This design was run with a modified .lib file in place of the original IHP SG13G2 PDK's. Gate delays, capacitances and power were changed (see the excerpt below), so these are not the results of the original IHP SG13G2. The PDK's .lef, .gds and wire RC files are unchanged.

$ cat config.mk
export PLATFORM = ihp-sg13g2
export DESIGN_NAME = crc_word_unpacker
export DESIGN_NICKNAME = d
export VERILOG_FILES = /design/src/rtl/crc_word_unpacker.sv
export SDC_FILE = /design/constraint.sdc
export NUM_CORES = 1
export LEC_CHECK = 0
export BUFFER_PORTS_ARGS = -buffer_cell sg13g2_buf_2
export CAP_MARGIN = 5
export CELL_PAD_IN_SITES_DETAIL_PLACEMENT = 1
export CELL_PAD_IN_SITES_GLOBAL_PLACEMENT = 1
export CORE_ASPECT_RATIO = 0.7
export CORE_MARGIN = 20
export CORE_UTILIZATION = 52
export CTS_CLUSTER_SIZE = 6
export DETAILED_ROUTE_END_ITERATION = 8
export GPL_ROUTABILITY_DRIVEN = 0
export LIB_FILES = /design/modified/sg13g2_stdcell_typ_1p20V_25C.lib
export PLACE_DENSITY_LB_ADDON = 0.08
export SLEW_MARGIN = 20
export SYNTH_ARGS = -nofsm -noshare
export SYNTH_HDL_FRONTEND = slang
export SYNTH_SLANG_ARGS = --single-unit
$ cat constraint.sdc
create_clock -name clk -period 1.6 [get_ports clk]
set_input_delay 0 -clock clk [delete_from_list [all_inputs] [get_ports clk]]
set_output_delay 0 -clock clk [all_outputs]
set_load 0.01 [all_outputs]
$ cat src/rtl/crc_word_unpacker.sv
// crc_word_unpacker: buffers 8/16/32-bit register writes and streams them bytewise to a CRC engine.
// Optional macro CRC_UNPACK_MSB_FIRST_EN adds a per-write msb_first byte-order select.
module crc_word_unpacker #(
  parameter int DEPTH = 2
) (
  input  logic                           clk,
  input  logic                           rst_n,
  input  logic                           wr_en,
  input  logic [1:0]                     wr_size,
  input  logic [31:0]                    wr_data,
  input  logic                           flush,
`ifdef CRC_UNPACK_MSB_FIRST_EN
  input  logic                           msb_first,
`endif
  output logic                           wr_ready,
  output logic                           byte_valid,
  output logic [7:0]                     byte_data,
  input  logic                           byte_ready,
  output logic [$clog2(4*DEPTH+1)-1:0]   level,
  output logic                           overflow
);
  localparam int PW = $clog2(DEPTH);
  localparam int OW = $clog2(DEPTH + 1);
  localparam int LW = $clog2(4 * DEPTH + 1);
  localparam logic [PW-1:0] PTR_LAST = PW'(DEPTH - 1);
  localparam logic [OW-1:0] OCC_FULL = OW'(DEPTH);

  // Each entry keeps its word plus the index of its final byte (0, 1 or 3).
  logic [31:0]   data_q [DEPTH];
  logic [1:0]    last_q [DEPTH];
`ifdef CRC_UNPACK_MSB_FIRST_EN
  logic [DEPTH-1:0] msb_q;
`endif
  logic [PW-1:0] rd_ptr, wr_ptr;
  logic [OW-1:0] occ;
  logic [1:0]    byte_idx;

  logic          size_ok, wr_fire, wr_drop, rd_fire, head_done, head_msb;
  logic [2:0]    wr_bytes;
  logic [1:0]    wr_last, sel;

  function automatic logic [PW-1:0] ptr_next(input logic [PW-1:0] p);
    return (p == PTR_LAST) ? '0 : p + 1'b1;
  endfunction

  always_comb begin
    wr_bytes = 3'd0;
    wr_last  = 2'd0;
    case (wr_size)
      2'b00:   begin wr_bytes = 3'd1; wr_last = 2'd0; end
      2'b01:   begin wr_bytes = 3'd2; wr_last = 2'd1; end
      2'b10:   begin wr_bytes = 3'd4; wr_last = 2'd3; end
      default: begin wr_bytes = 3'd0; wr_last = 2'd0; end
    endcase
  end

  assign size_ok    = (wr_size != 2'b11);
  assign wr_ready   = (occ < OCC_FULL);
  assign byte_valid = (occ != '0);
  assign wr_fire    = wr_en & size_ok & wr_ready & ~flush;
  assign wr_drop    = wr_en & size_ok & ~wr_ready & ~flush;
  assign rd_fire    = byte_valid & byte_ready & ~flush;
  assign head_done  = (byte_idx == last_q[rd_ptr]);

`ifdef CRC_UNPACK_MSB_FIRST_EN
  assign head_msb = msb_q[rd_ptr];
`else
  assign head_msb = 1'b0;
`endif

  // MSB-first walks the same index counter backwards from the entry's last byte.
  assign sel = head_msb ? (last_q[rd_ptr] - byte_idx) : byte_idx;

  always_comb begin
    byte_data = 8'd0;
    if (byte_valid) byte_data = data_q[rd_ptr][{sel, 3'b000} +: 8];
  end

  always_ff @(posedge clk or negedge rst_n) begin
    if (!rst_n) begin
      rd_ptr   <= '0;
      wr_ptr   <= '0;
      occ      <= '0;
      byte_idx <= '0;
      level    <= '0;
      overflow <= 1'b0;
`ifdef CRC_UNPACK_MSB_FIRST_EN
      msb_q    <= '0;
`endif
      for (int i = 0; i < DEPTH; i++) begin
        data_q[i] <= '0;
        last_q[i] <= '0;
      end
    end else if (flush) begin
      rd_ptr   <= '0;
      wr_ptr   <= '0;
      occ      <= '0;
      byte_idx <= '0;
      level    <= '0;
      overflow <= 1'b0;
    end else begin
      if (wr_fire) begin
        data_q[wr_ptr] <= wr_data;
        last_q[wr_ptr] <= wr_last;
`ifdef CRC_UNPACK_MSB_FIRST_EN
        msb_q[wr_ptr]  <= msb_first;
`endif
        wr_ptr <= ptr_next(wr_ptr);
      end
      if (wr_drop) overflow <= 1'b1;
      if (rd_fire) begin
        if (head_done) begin
          byte_idx <= '0;
          rd_ptr   <= ptr_next(rd_ptr);
        end else begin
          byte_idx <= byte_idx + 2'd1;
        end
      end
      occ   <= occ + OW'(wr_fire) - OW'(rd_fire & head_done);
      level <= level + LW'(wr_fire ? wr_bytes : 3'd0) - LW'(rd_fire);
    end
  end
endmodule

$ cat ihp-sg13g2_excerpts/config.mk
# Excerpt of ihp-sg13g2/config.mk
# A value set with ?= is a default, which the design's own settings replace.
export DONT_USE_CELLS += \
sg13g2_lgcp_1 \
sg13g2_sighold \
sg13g2_slgcp_1 \
sg13g2_dfrbp_2
export IO_PLACER_V ?= Metal2
export IO_PLACER_H ?= Metal3
export MIN_ROUTING_LAYER    ?= Metal2
export MAX_ROUTING_LAYER    ?= Metal5
$ cat ihp-sg13g2_excerpts/tech.lef
# Excerpt of ihp-sg13g2/lef/sg13g2_tech.lef
LAYER Metal2
  TYPE ROUTING ;
  DIRECTION VERTICAL ;
  PITCH 0.48 ;
  WIDTH 0.20 ;
END Metal2
LAYER Metal3
  TYPE ROUTING ;
  DIRECTION HORIZONTAL ;
  PITCH 0.42 ;
  WIDTH 0.20 ;
END Metal3
LAYER Metal4
  TYPE ROUTING ;
  DIRECTION VERTICAL ;
  PITCH 0.48 ;
  WIDTH 0.20 ;
END Metal4
LAYER Metal5
  TYPE ROUTING ;
  DIRECTION HORIZONTAL ;
  PITCH 0.42 ;
  WIDTH 0.20 ;
END Metal5
# Excerpt of ihp-sg13g2/lef/sg13g2_stdcell.lef
SITE CoreSite
  CLASS CORE ;
  SIZE 0.48 BY 3.78 ;
END CoreSite
$ cat ihp-sg13g2_excerpts/setRC.tcl
# Excerpt of ihp-sg13g2/setRC.tcl
# kohm/um and pF/um, for estimates until the routed wires are extracted.
set_layer_rc -layer Metal2 -resistance 2.53519E-03 -capacitance 1.69121E-04
set_layer_rc -layer Metal3 -resistance 1.54329E-03 -capacitance 1.82832E-04
set_layer_rc -layer Metal4 -resistance 6.31424E-04 -capacitance 1.66454E-04
set_layer_rc -layer Metal5 -resistance 6.84051E-04 -capacitance 8.57431E-05
set_wire_rc -signal -resistance 2.07259E-03 -capacitance 1.73072E-04
set_wire_rc -clock -resistance 2.48603E-03 -capacitance 1.44812E-04
$ cat ihp-sg13g2_excerpts/modified/cells.lib
/* Modified .lib (not the original IHP SG13G2 values) */
/* Excerpt of the modified library that the flow read. It holds, for a selection of cell families,
   the type with the most total area after synthesis of the first run. It also covers part of the
   worst setup path after synthesis of the first run. Delay tables are given for some arcs of that
   path, cut to the rows and columns near its slews and loads. Of an arc's conditions, only those
   that set its delay on the path are kept. The other tables are samples, cut to their first index
   points. Other cells, attributes and tables are omitted. */
/* /design/modified/sg13g2_stdcell_typ_1p20V_25C.lib (modified) */
library (sg13g2_stdcell_typ_1p20V_25C) {
  delay_model : table_lookup;
  capacitive_load_unit (1,pf);
  leakage_power_unit : "1pW";
  time_unit : "1ns";
  voltage_unit : "1V";
  nom_voltage : 1.2;
  power_lut_template (POWER_7x7ds1) {
    variable_1 : input_transition_time;
    variable_2 : total_output_net_capacitance;
  }
  lu_table_template (TIMING_DELAY_7x7ds1) {
    variable_1 : input_net_transition;
    variable_2 : total_output_net_capacitance;
  }
  power_lut_template (passive_POWER_7x1ds1) {
    variable_1 : input_transition_time;
  }
  cell (sg13g2_a21o_1) {
    area : 12.7008;
    pin (X) {
      direction : "output";
      function : "((A1*A2)+B1)";
      timing () {
        related_pin : "A2";
        timing_sense : positive_unate;
        timing_type : combinational;
        when : "!B1";
        cell_fall (TIMING_DELAY_7x7ds1) {
          index_1 ("0.0186, 0.0966");
          index_2 ("0.001, 0.0234, 0.039");
          values ( \
            "0.0744092, 0.122124, 0.148898", \
            "0.097535, 0.145737, 0.172464" \
          );
        }
      }
    }
    pin (A1) {
      direction : "input";
      capacitance : 0.00195666;
    }
    pin (A2) {
      direction : "input";
      capacitance : 0.00202128;
    }
    pin (B1) {
      direction : "input";
      capacitance : 0.00189477;
    }
  }
  cell (sg13g2_a21oi_1) {
    area : 9.072;
    cell_leakage_power : 44.646;
    pin (Y) {
      direction : "output";
      function : "!((A1*A2)+B1)";
    }
    pin (A1) {
      direction : "input";
      capacitance : 0.00217002;
    }
    pin (A2) {
      direction : "input";
      capacitance : 0.00219563;
    }
    pin (B1) {
      direction : "input";
      capacitance : 0.00207237;
    }
  }
  cell (sg13g2_and2_1) {
    area : 9.072;
    cell_leakage_power : 78.4377;
    pin (X) {
      direction : "output";
      function : "(A*B)";
      timing () {
        related_pin : "A";
        timing_sense : positive_unate;
        timing_type : combinational;
        cell_rise (TIMING_DELAY_7x7ds1) {
          index_1 ("0.0186, 0.0966");
          index_2 ("0.001, 0.0234");
          values ( \
            "0.0775681, 0.158046", \
            "0.11523, 0.196847" \
          );
        }
      }
    }
    pin (A) {
      direction : "input";
      capacitance : 0.00226288;
    }
    pin (B) {
      direction : "input";
      capacitance : 0.00225715;
    }
  }
  cell (sg13g2_buf_2) {
    area : 9.072;
    cell_leakage_power : 105.296;
    pin (X) {
      direction : "output";
      function : "A";
    }
    pin (A) {
      direction : "input";
      capacitance : 0.00193825;
    }
  }
  cell (sg13g2_buf_4) {
    area : 14.5152;
    pin (X) {
      direction : "output";
      function : "A";
      timing () {
        related_pin : "A";
        timing_sense : positive_unate;
        timing_type : combinational;
        cell_fall (TIMING_DELAY_7x7ds1) {
          index_1 ("0.0186, 0.0966");
          index_2 ("0.001, 0.0936, 0.156");
          values ( \
            "0.0412134, 0.0835864, 0.106959", \
            "0.0658978, 0.108936, 0.132413" \
          );
        }
      }
    }
    pin (A) {
      direction : "input";
      capacitance : 0.00273959;
    }
  }
  cell (sg13g2_dfrbpq_1) {
    area : 48.9888;
    cell_leakage_power : 275.679;
    pin (Q) {
      direction : "output";
      function : "IQ";
      timing () {
        related_pin : "CLK";
        timing_sense : non_unate;
        timing_type : rising_edge;
        cell_fall (TIMING_DELAY_7x7ds1) {
          index_1 ("0.0186, 0.0966");
          index_2 ("0.001, 0.0234");
          values ( \
            "0.152742, 0.207027", \
            "0.189975, 0.244384" \
          );
        }
      }
    }
    pin (CLK) {
      direction : "input";
      capacitance : 0.00229883;
      internal_power () {
        rise_power (passive_POWER_7x1ds1) {
          index_1 ("0.0186, 0.0966, 0.174");
          values ( \
            "0.0133666, 0.0128992, 0.0129311" \
          );
        }
      }
    }
    pin (D) {
      direction : "input";
      capacitance : 0.00117828;
    }
    pin (RESET_B) {
      direction : "input";
      capacitance : 0.00422193;
    }
    ff (IQ,IQN) {
      clear : "RESET_B'";
      clocked_on : "CLK";
      next_state : "D";
    }
  }
  cell (sg13g2_inv_1) {
    area : 5.4432;
    cell_leakage_power : 31.5016;
    pin (Y) {
      direction : "output";
      function : "!(A)";
      timing () {
        related_pin : "A";
        timing_sense : negative_unate;
        timing_type : combinational;
        cell_rise (TIMING_DELAY_7x7ds1) {
          index_1 ("0.0186, 0.0966");
          index_2 ("0.001, 0.0234, 0.039");
          values ( \
            "0.0148066, 0.0611258, 0.0922586", \
            "0.02868, 0.0917129, 0.124086" \
          );
        }
      }
    }
    pin (A) {
      direction : "input";
      capacitance : 0.00237998;
    }
  }
  cell (sg13g2_mux2_1) {
    area : 18.144;
    cell_leakage_power : 123.169;
    pin (X) {
      direction : "output";
      function : "(!S*A0)+(S*A1)";
      timing () {
        related_pin : "A0";
        timing_sense : positive_unate;
        timing_type : combinational;
        cell_rise (TIMING_DELAY_7x7ds1) {
          index_1 ("0.0186, 0.0966");
          index_2 ("0.001, 0.0234, 0.039");
          values ( \
            "0.0629876, 0.119291, 0.154682", \
            "0.0913016, 0.14787, 0.183338" \
          );
        }
      }
      internal_power () {
        related_pin : "S";
        rise_power (POWER_7x7ds1) {
          index_1 ("0.0186, 0.0966");
          index_2 ("0.001, 0.0234");
          values ( \
            "0.0134336, 0.0139969", \
            "0.0132984, 0.0138332" \
          );
        }
      }
    }
    pin (A0) {
      direction : "input";
      capacitance : 0.00214102;
    }
    pin (A1) {
      direction : "input";
      capacitance : 0.00222115;
    }
    pin (S) {
      direction : "input";
      capacitance : 0.00388874;
    }
  }
  cell (sg13g2_nand2_1) {
    area : 7.2576;
    cell_leakage_power : 32.4982;
    pin (Y) {
      direction : "output";
      function : "!(A*B)";
      internal_power () {
        related_pin : "B";
        rise_power (POWER_7x7ds1) {
          index_1 ("0.0186, 0.0966");
          index_2 ("0.001, 0.0234, 0.039");
          values ( \
            "0.00328004, 0.00352812, 0.00348662", \
            "0.00302352, 0.00329922, 0.00330796" \
          );
        }
      }
    }
    pin (A) {
      direction : "input";
      capacitance : 0.00251076;
    }
    pin (B) {
      direction : "input";
      capacitance : 0.00259096;
    }
  }
  cell (sg13g2_nand3_1) {
    area : 9.072;
    pin (Y) {
      direction : "output";
      function : "!(A*B*C)";
      timing () {
        related_pin : "A";
        timing_sense : negative_unate;
        timing_type : combinational;
        cell_rise (TIMING_DELAY_7x7ds1) {
          index_1 ("0.0186, 0.0966");
          index_2 ("0.001, 0.0234, 0.039");
          values ( \
            "0.0268995, 0.0938566, 0.139257", \
            "0.0517589, 0.138986, 0.185847" \
          );
        }
      }
    }
    pin (A) {
      direction : "input";
      capacitance : 0.0025054;
    }
    pin (B) {
      direction : "input";
      capacitance : 0.00261826;
    }
    pin (C) {
      direction : "input";
      capacitance : 0.00259188;
    }
  }
  cell (sg13g2_nor2_1) {
    area : 7.2576;
    cell_leakage_power : 58.8757;
    pin (Y) {
      direction : "output";
      function : "!(A+B)";
    }
    pin (A) {
      direction : "input";
      capacitance : 0.00307109;
    }
    pin (B) {
      direction : "input";
      capacitance : 0.00294825;
    }
  }
  cell (sg13g2_nor2_2) {
    area : 10.8864;
    pin (Y) {
      direction : "output";
      function : "!(A+B)";
      timing () {
        related_pin : "B";
        timing_sense : negative_unate;
        timing_type : combinational;
        cell_rise (TIMING_DELAY_7x7ds1) {
          index_1 ("0.0186, 0.0966");
          index_2 ("0.001, 0.0234, 0.039");
          values ( \
            "0.0217426, 0.069522, 0.101482", \
            "0.0361094, 0.0932694, 0.125947" \
          );
        }
      }
    }
    pin (A) {
      direction : "input";
      capacitance : 0.00586135;
    }
    pin (B) {
      direction : "input";
      capacitance : 0.00566036;
    }
  }
  cell (sg13g2_o21ai_1) {
    area : 9.072;
    cell_leakage_power : 78.5168;
    pin (Y) {
      direction : "output";
      function : "!((A1+A2)*B1)";
      timing () {
        related_pin : "A1";
        timing_sense : negative_unate;
        timing_type : combinational;
        cell_rise (TIMING_DELAY_7x7ds1) {
          index_1 ("0.0186, 0.0966, 0.174");
          index_2 ("0.001, 0.0234");
          values ( \
            "0.0487943, 0.163248", \
            "0.0696043, 0.186903", \
            "0.0831353, 0.207148" \
          );
        }
      }
    }
    pin (A1) {
      direction : "input";
      capacitance : 0.00269724;
    }
    pin (A2) {
      direction : "input";
      capacitance : 0.00267248;
    }
    pin (B1) {
      direction : "input";
      capacitance : 0.0025677;
    }
  }
  cell (sg13g2_or2_1) {
    area : 9.072;
    cell_leakage_power : 58.5964;
    pin (X) {
      direction : "output";
      function : "(A+B)";
    }
    pin (A) {
      direction : "input";
      capacitance : 0.00209844;
    }
    pin (B) {
      direction : "input";
      capacitance : 0.00195255;
    }
  }
  cell (sg13g2_or4_1) {
    area : 14.5152;
    pin (X) {
      direction : "output";
      function : "(A+B+C+D)";
      timing () {
        related_pin : "C";
        timing_sense : positive_unate;
        timing_type : combinational;
        cell_fall (TIMING_DELAY_7x7ds1) {
          index_1 ("0.0186, 0.0966");
          index_2 ("0.001, 0.0234");
          values ( \
            "0.124678, 0.189658", \
            "0.143899, 0.209357" \
          );
        }
      }
    }
    pin (A) {
      direction : "input";
      capacitance : 0.00219967;
    }
    pin (B) {
      direction : "input";
      capacitance : 0.00212258;
    }
    pin (C) {
      direction : "input";
      capacitance : 0.00209473;
    }
    pin (D) {
      direction : "input";
      capacitance : 0.00202495;
    }
  }
  cell (sg13g2_xnor2_1) {
    area : 14.5152;
    cell_leakage_power : 101.279;
    pin (Y) {
      direction : "output";
      function : "!(A^B)";
    }
    pin (A) {
      direction : "input";
      capacitance : 0.00460987;
    }
    pin (B) {
      direction : "input";
      capacitance : 0.00417241;
    }
  }
  cell (sg13g2_xor2_1) {
    area : 14.5152;
    pin (X) {
      direction : "output";
      function : "(A^B)";
      timing () {
        related_pin : "B";
        timing_sense : positive_unate;
        timing_type : combinational;
        when : "!A";
        cell_fall (TIMING_DELAY_7x7ds1) {
          index_1 ("0.0966, 0.174");
          index_2 ("0.001, 0.0234");
          values ( \
            "0.112178, 0.174534", \
            "0.133433, 0.197358" \
          );
        }
      }
    }
    pin (A) {
      direction : "input";
      capacitance : 0.00471112;
    }
    pin (B) {
      direction : "input";
      capacitance : 0.0042112;
    }
  }
}
(results with the modified .lib)
=== The excerpt's cells in the synthesized netlist of the first run ===
{| class="wikitable"
|+ Instances and area
! cell type !! count !! area of all instances (um2)
|-
| dfrbpq_1 || 79 || 3870.1
|-
| mux2_1 || 67 || 1215.6
|-
| nand2_1 || 19 || 137.9
|-
| a21oi_1 || 13 || 117.9
|-
| nor2_1 || 14 || 101.6
|-
| xnor2_1 || 7 || 101.6
|-
| buf_2 || 9 || 81.6
|-
| xor2_1 || 5 || 72.6
|-
| o21ai_1 || 7 || 63.5
|-
| inv_1 || 7 || 38.1
|-
| nand3_1 || 4 || 36.3
|-
| nor2_2 || 2 || 21.8
|-
| and2_1 || 2 || 18.1
|-
| or2_1 || 2 || 18.1
|-
| buf_4 || 1 || 14.5
|-
| or4_1 || 1 || 14.5
|-
| a21o_1 || 1 || 12.7
|-
| other types (13) || 50 || 976.1
|-
| total || 290 || 6912.8
|}

=== Worst setup path after synthesis of the first run, arc by arc ===
No wires, ideal clock.

* Path kind: register to register
* Clock arrival at the launching flip-flop: 0.0000 ns

{| class="wikitable"
|+ Arcs
! cell type !! arc !! edge in and out !! input slew (ns) !! load (pF) !! arc delay (ns)
|-
| dfrbpq_1 || CLK to Q || rise to fall || 0.0000 || 0.0026 || 0.1478
|-
| buf_4 || A to X || fall to fall || 0.0190 || 0.0216 || 0.0508
|-
| nor2_2 || B to Y || fall to rise || 0.0207 || 0.0077 || 0.0366
|-
| nand4_1 || D to Y || rise to fall || 0.0350 || 0.0064 || 0.1380
|-
| xor2_1 || B to X || fall to fall || 0.1131 || 0.0066 || 0.1323
|-
| a21o_1 || A2 to X || fall to fall || 0.0735 || 0.0116 || 0.1134
|-
| or4_1 || C to X || fall to fall || 0.0389 || 0.0025 || 0.1340
|-
| nand3_1 || A to Y || fall to rise || 0.0303 || 0.0012 || 0.0312
|}

* Arrival time: 0.7840 ns
* Required time: 1.4817 ns
* Path slack: 0.6977 ns

(results with the modified .lib)
==> results of run 1 <==
[worst max-delay path, cell delays in order (launching register included)]
cell,delay (ps)
dfrbpq_1,230
nor2_2,70
and2_2,150
nand2_1,80
nor2_2,100
buf_1,130
buf_1,120
mux2_1,150
[registers in the layout, summed over array words and instances, names as in the netlist]
signal    count
byte_idx      2
data_q       64
last_q        4
level         4
occ           2
overflow      1
rd_ptr        1
wr_ptr        1
[cells by family after synthesis]
group | after synthesis | synth area share
simple gates | 67 | 0.0835
mux | 84 | 0.270
compound gates | 23 | 0.0318
flops | 79 | 0.560
buf+inv | 25 | 0.0302
xor+xnor | 12 | 0.0252
[final cells by class]
type | instances | area, µm²
inverters | 7 | 38.1
flip-flops and latches | 79 | 3870
repair buffers | 124 | 1300
multi-input cells | 186 | 2830
clock buffers | 17 | 392
fillers | 664 | 4010
clock inverters | 1 | 5.44
[metal layers]
layer | up-vias | wire [µm] | share of wire
Metal3 | 4 | 6390 | 0.49
Metal5 | - | 0 | 0
Metal1 | 1361 | - | -
Metal2 | 1238 | 6670 | 0.51
Metal4 | 0 | 32 | 0.0024
[synth_stat cells (2+ instances only)]
library cell  count  area, µm²
a21oi_1          13        118
and2_1            2       18.1
buf_1             7       50.8
buf_2             9       81.6
dfrbpq_1         79       3870
inv_1             7       38.1
mux2_1           67       1220
mux4_1           17        648
nand2_1          19        138
nand2b_1          9       81.6
nand3_1           4       36.3
nand4_1           3       32.7
nor2_1           14        102
nor2_2            2       21.8
nor2b_1           3       27.2
nor3_1            4       36.3
o21ai_1           7       63.5
or2_1             2       18.1
xnor2_1           7        102
xor2_1            5       72.6
[path summary, 6_finish.rpt]
kind                                    to  slack [ps]
worst min register to register    overflow         250
max in group asynchronous       data_q[19]         970
worst min-delay path             last_q[1]          40
worst max-delay path            data_q[46]         450
worst max register to register  data_q[46]         450
min in group asynchronous        data_q[9]         240
[power by group]
| part | switching, mW | internal (mW) |
|---|---|---|
| Sequential | 0.241 | 4.35 |
| Combinational | 0.391 | 1.05 |
| Clock | 0.441 | 1.22 |
[layout by cell type, fill, tap and decap left out, types with 5 or more instances in the layout]
cell	netlist	final
inv_1	7	8
a21oi_1	13	13
nand2b_1	9	9
buf_8	1	16
xor2_1	5	5
mux2_1	67	67
nand2_1	19	19
dlygate4sd3_1	0	34
nor2_1	14	14
mux4_1	17	17
buf_1	7	37
buf_2	9	53
xnor2_1	7	7
dfrbpq_1	79	79
o21ai_1	7	7
[what timing repair did]
item / in CTS / in global routing
hold buffers: 33 / 1
hold endpoints to repair: 65 / 1
resized for setup: 0 / 0
==> results.md, run 1 <==
- Final Max Slew Viols: 0
- Run status: complete, but fails checks
- Final layout net count: around 450
- CP startpoint: occ[1]
- Non-Filler Instances: slightly above 400
- Maxcap violations: 0
- Area after DPL: approximately 7500 µm²
- Worst setup EP type: flip-flop
- Crit path required time: ~1700 ps
- Chip height: about 140 µm
- Antenna violations before repair: 0
- Routed wire length: 13.1 mm
- Gr usage total: 0.0762
- Post-CTS Setup Inserts: 0
- WS Path Type: reg2reg
- Post-Place Cells: between 300 and 400
- CORE AREA: approximately 12000 µm²
- Clock root buffer: buf_4
- Max-fanout violation count: 1
- Min-Delay Path Class: in2reg
- Setup Skew: ~4 ps
- Std-Cell Rows: 24
- # IOs: 54
- Drt pass-1 iters: 4
- RSZ-0062 raised after global routing: no
- Crit start category: flip-flop
- H-tree Lvls: 4
- Max-slew headroom: 0.910
- Syn Inst Count: 290
- Setup-failing EPs final: 0
- Syn-to-layout area delta: 22.2%
- Clock buffer depth: 2
- Post-Syn Nets: 329
- Tap Cells: 0
- F_max: around 0.87 GHz
- Cell depth of the worst hold path: 3
- Hpwl dp: between 9 and 10 mm
- Clk slew on worst S/H paths: approximately 20 ps
- Area of the mapped netlist: about 6900 µm²
- GR Layer Usage Metal3: 0.128
- Dpl ws: 461 ps
- Worst skew pair latency: about 190 ps
- Crit path max fanout: 8
- Post-layout min period: around 1200 ps
- VDD IR max: about 8.7 mV
- Yosys warns: 1
- CTS tree: built
- Most used flip-flop cell after synthesis: dfrbpq_1
- Actual slew at the worst max-slew pin: between 200 and 250 ps
- PortBufs: 53
- Final ANT Viol Nets: 0
- Finished Core Util: 0.678
- Critical path arrival: 1220 ps
- Number of global-route vias before repair: just over 3k
- Seq/Total Area, Yosys: 0.560
- Worst hold slack: about 38 ps
- Cell variety after synth: 30
- Avg Inst Size Synth: approximately 24 µm²
- Initial core utilization: 0.555
- DR WL/cell: approximately 32 µm
- Final Hold Fails: 0
- Vias: 2603
- Worst Hold Launch: wr_size[1]
- Power Total: between 7 and 8 mW
- Sink Count: 79
- Failing checks: fanout limit
- Grt peak-use layer: Metal2
- DRT iter0 DRCs: 87
- Leak: 206 nW
- Vias/cell: 6.29
- Die Area: between 20000 and 25000 µm²
- Number of synthesized register bits: between 70 and 80
- Ratio of cells with drive above 1 in the final layout: 0.176
- Design area: around 8400 µm²
- Worst r2r src: occ[1]
- Worst r2r path cells: 7
- Inserted Diodes: 0
- Metal4 track demand over resource: 0
- First-pass GRT wire length: 20.5 mm
- Aggregate negative setup slack: 0 ps
- Metal2 Track Usage GR: 0.183
- PwrDens: 910 nW/µm²
- Largest net degree at the start of global routing: 17
- DRC errors left: 0
- Final Cycle Share: 0.719
- Final worst slack: ~450 ps
- Total grt overflow: 0
- Die Wd: between 150 and 200 µm
- Total CTS buffers: 17
Note: power is estimated with default switching activity, not from simulation.
==> inputs of run 2 (changes only) <==
- CORE_UTILIZATION: 52 -> 48
- clock period: 1.6 -> 1.1 ns (I/O delays scaled with it)
(results with the modified .lib)
==> results.md, run 2 (synthesis results as in run 1) <==
- Run status: complete, but fails checks (unchanged)
- Failing checks: fanout limit (unchanged)
- Maxcap violations: 0 (unchanged)
- Clock root buffer: buf_8 (was buf_4)
- RSZ-0062 raised after global routing: no (unchanged)
- # IOs: 54 (unchanged)
- Vias/cell: 6.27 (was 6.29)
- DR WL/cell: 32.1 µm (was 31.6 µm)
- Setup-failing EPs final: 0 (unchanged)
- Tap Cells: 0 (unchanged)
- Sink Count: 79 (unchanged)
- Commonest non-fill, non-tap cell in the layout: dfrbpq_1 (unchanged)
- Drt pass-1 iters: 4 (unchanged)
- Routed wire length: 13.3 mm (was 13.1 mm)
- Metal4 track demand over resource: 0 (unchanged)
- Largest net degree at the start of global routing: 17 (unchanged)
- Final Cycle Share: 0.905 (was 0.719)
- Reg-to-reg endpoint: level[3] (was data_q[46])
- Aggregate negative setup slack: 0 ps (unchanged)
- Clk slew on worst S/H paths: 20 ps (about the same)
- VDD IR max: 11.9 mV (was 8.73 mV)
- Worst r2r src: occ[1] (unchanged)
- Chip height: 140 µm (was 136 µm)
- Crit start category: flip-flop (unchanged)
- Worst skew pair latency: 160 ps (was 190 ps)
- Vias: 2600 (was 2603)
- Flop2flop setup slack: 100 ps (was 450 ps)
- Metal3 wire len: 6.35 mm (was 6.39 mm)
- DRC errors left: 0 (unchanged)
- Initial core utilization: 0.511 (was 0.555)
- Std-Cell Rows: 25 (was 24)
- Dpl ws: 109 ps (was 461 ps)
- First-pass GRT wire length: 20.8 mm (was 20.5 mm)
- DR WL Metal4: 45 µm (was 32 µm)
- Setup Skew: 3.50 ps (was 4.03 ps)
- Hold Path Sink: data_q[21] (was last_q[1])
- Critical path arrival: 1030 ps (was 1220 ps)
- Largest regs: data_q: 64 flops, last_q: 4 flops, level: 4 flops (unchanged)
- Final ANT Viol Nets: 0 (unchanged)
- CTS tree: built (unchanged)
- GR Layer Usage Metal3: 0.124 (was 0.128)
- Non-Filler Instances: 415 (was 414)
- CP max-delay cell: nand4_1 (was dfrbpq_1)
- H-tree Lvls: 4 (unchanged)
- Biggest register: data_q (unchanged)
- Max reg flops: 64 (unchanged)
- WS Path Type: reg2reg (unchanged)
- Crit path required time: 1130 ps (was 1670 ps)
- Total CTS buffers: 17 (unchanged)
- Ratio of cells with drive above 1 in the final layout: 0.183 (was 0.176)
- Total grt overflow: 0 (unchanged)
- # fillers: 713 (was 664)
- Post-CTS Setup Inserts: 0 (unchanged)
- Final Hold Fails: 0 (unchanged)
- Leak: 253 nW (was 206 nW)
- PwrDens: 1490 nW/µm² (was 910 nW/µm²)
- Clock buffer depth: 2 (unchanged)
- Crit path max-delay family: simple AND/OR/NAND/NOR gates (unchanged)
- F_max: 1.00 GHz (was 0.869 GHz)
- Commonest non-fill, non-tap cells in the layout: 79 x dfrbpq_1, 67 x mux2_1, 56 x buf_2 (was 79 x dfrbpq_1, 67 x mux2_1, 53 x buf_2)
- Final Max Slew Viols: 0 (unchanged)
- Syn-to-layout area delta: 27.1% (was 22.2%)
- Cell depth of the worst hold path: 2 (was 3)
- CP cell instances: nor2_2 -> and2_2 -> nand4_1 -> and2_1 -> o21ai_1 -> nand3_1 (was nor2_2 -> and2_2 -> nand2_1 -> nor2_2 -> buf_1 -> buf_1 -> mux2_1)
- CORE AREA: 13500 µm² (was 12500 µm²)
- Antenna violations before repair: 0 (unchanged)
- Die Area: 25800 µm² (was 24300 µm²)
- Worst Hold Launch: wr_data[21] (was wr_size[1])
- CP bufs+invs: 0 (was 2)
- Metal2 Track Usage GR: 0.174 (was 0.183)
- Post-layout min period: 996 ps (was 1150 ps)
- Worst r2r path cells: 6 (was 7)
- Actual slew at the worst max-slew pin: 196 ps (was 227 ps)
- DRT iter0 DRCs: 105 (was 87)
- Final layout net count: 455 (was 454)
- PortBufs: 53 (unchanged)
- Min-Delay Path Class: in2reg (unchanged)
- Post-Place Cells: 366 (was 362)
- Max-fanout violation count: 1 (unchanged)
- Worst setup EP type: flip-flop (unchanged)
- Max-slew headroom: 0.922 (was 0.910)
- Inserted Diodes: 0 (unchanged)
- Grt peak-use layer: Metal2 (unchanged)
- Slowest Stage Delay on Critical Path: 190 ps (was 230 ps)
- Hpwl dp: 9.93 mm (was 9.98 mm)
- Metal2 WL: 6.94 mm (was 6.67 mm)
- Gr usage total: 0.0730 (was 0.0762)
- Final worst slack: 104 ps (was 449 ps)
- Crit path max fanout: 5 (was 8)
- Die Wd: 183 µm (was 178 µm)
- Number of global-route vias before repair: 3053 (was 3023)
[run 2: cell count changes in the layout (fill, tap and decap cells not counted), sizes merged]
cell,delta
dlygate4sd3,-3
buf,+4
[run 2: power breakdown]
group          switching (mW)  internal [mW]  total, mW
Sequential              0.327           6.33       6.66
Clock                   0.779           3.52       4.30
Combinational           0.591           1.52       2.11
Total                    1.70           11.4       13.1
[run 2: how the worst max path moves through the flow]
stage / cells after the start / startpoint / slack, ps / end
4_1_cts: 5 / byte_idx[1] / 40 / byte_data[1]
6_report: 6 / occ[1] / 100 / level[3]
5_1_grt: 6 / occ[1] / 10 / level[3]
3_5_place_dp: 6 / occ[1] / 110 / level[3]
2_1_floorplan: 7 / occ[1] / 200 / level[3]
3_3_place_gp: 6 / occ[1] / 160 / level[3]
[run 2: repair_timing]
| item | 4_1_cts | 5_1_grt |
|---|---|---|
| endpoints found under the hold margin | 56 | 2 |
| setup endpoints to repair | 0 | 1 |
| hold buffers | 29 | 2 |
| resized for setup | 0 | 1 |
[run 2: per-layer routing]
metal / vias to the layer above / part of all wire
Metal5: - / 0
Metal4: 0 / 0.0034
Metal3: 10 / 0.48
Metal2: 1226 / 0.52
Metal1: 1364 / -
[run 2: area by class of cell]
| type | instances | area, µm² | area share |
|---|---|---|---|
| clock buffers | 17 | 749 | 0.0853 |
| clock inverters | 1 | 5.44 | 0.000619 |
| inverters | 7 | 38.1 | 0.00434 |
| multi-input cells | 186 | 2830 | 0.323 |
| flip-flops and latches | 79 | 3870 | 0.440 |
| repair buffers | 125 | 1290 | 0.147 |
[run 2: stage by stage]
step / util / total power, mW / hold slack [ps] / instance area, µm²
3_3_place_gp: 0.557 / 8.63 / 154 / 7520
2_1_floorplan: - / 8.05 / 96.0 / 6910
5_1_grt: 0.650 / 13.4 / 6.70 / 8790
4_1_cts: 0.648 / 13.1 / 0.338 / 8750
3_5_place_dp: 0.557 / 8.68 / 157 / 7520
6_report: 0.650 / 13.1 / 3.90 / 8790
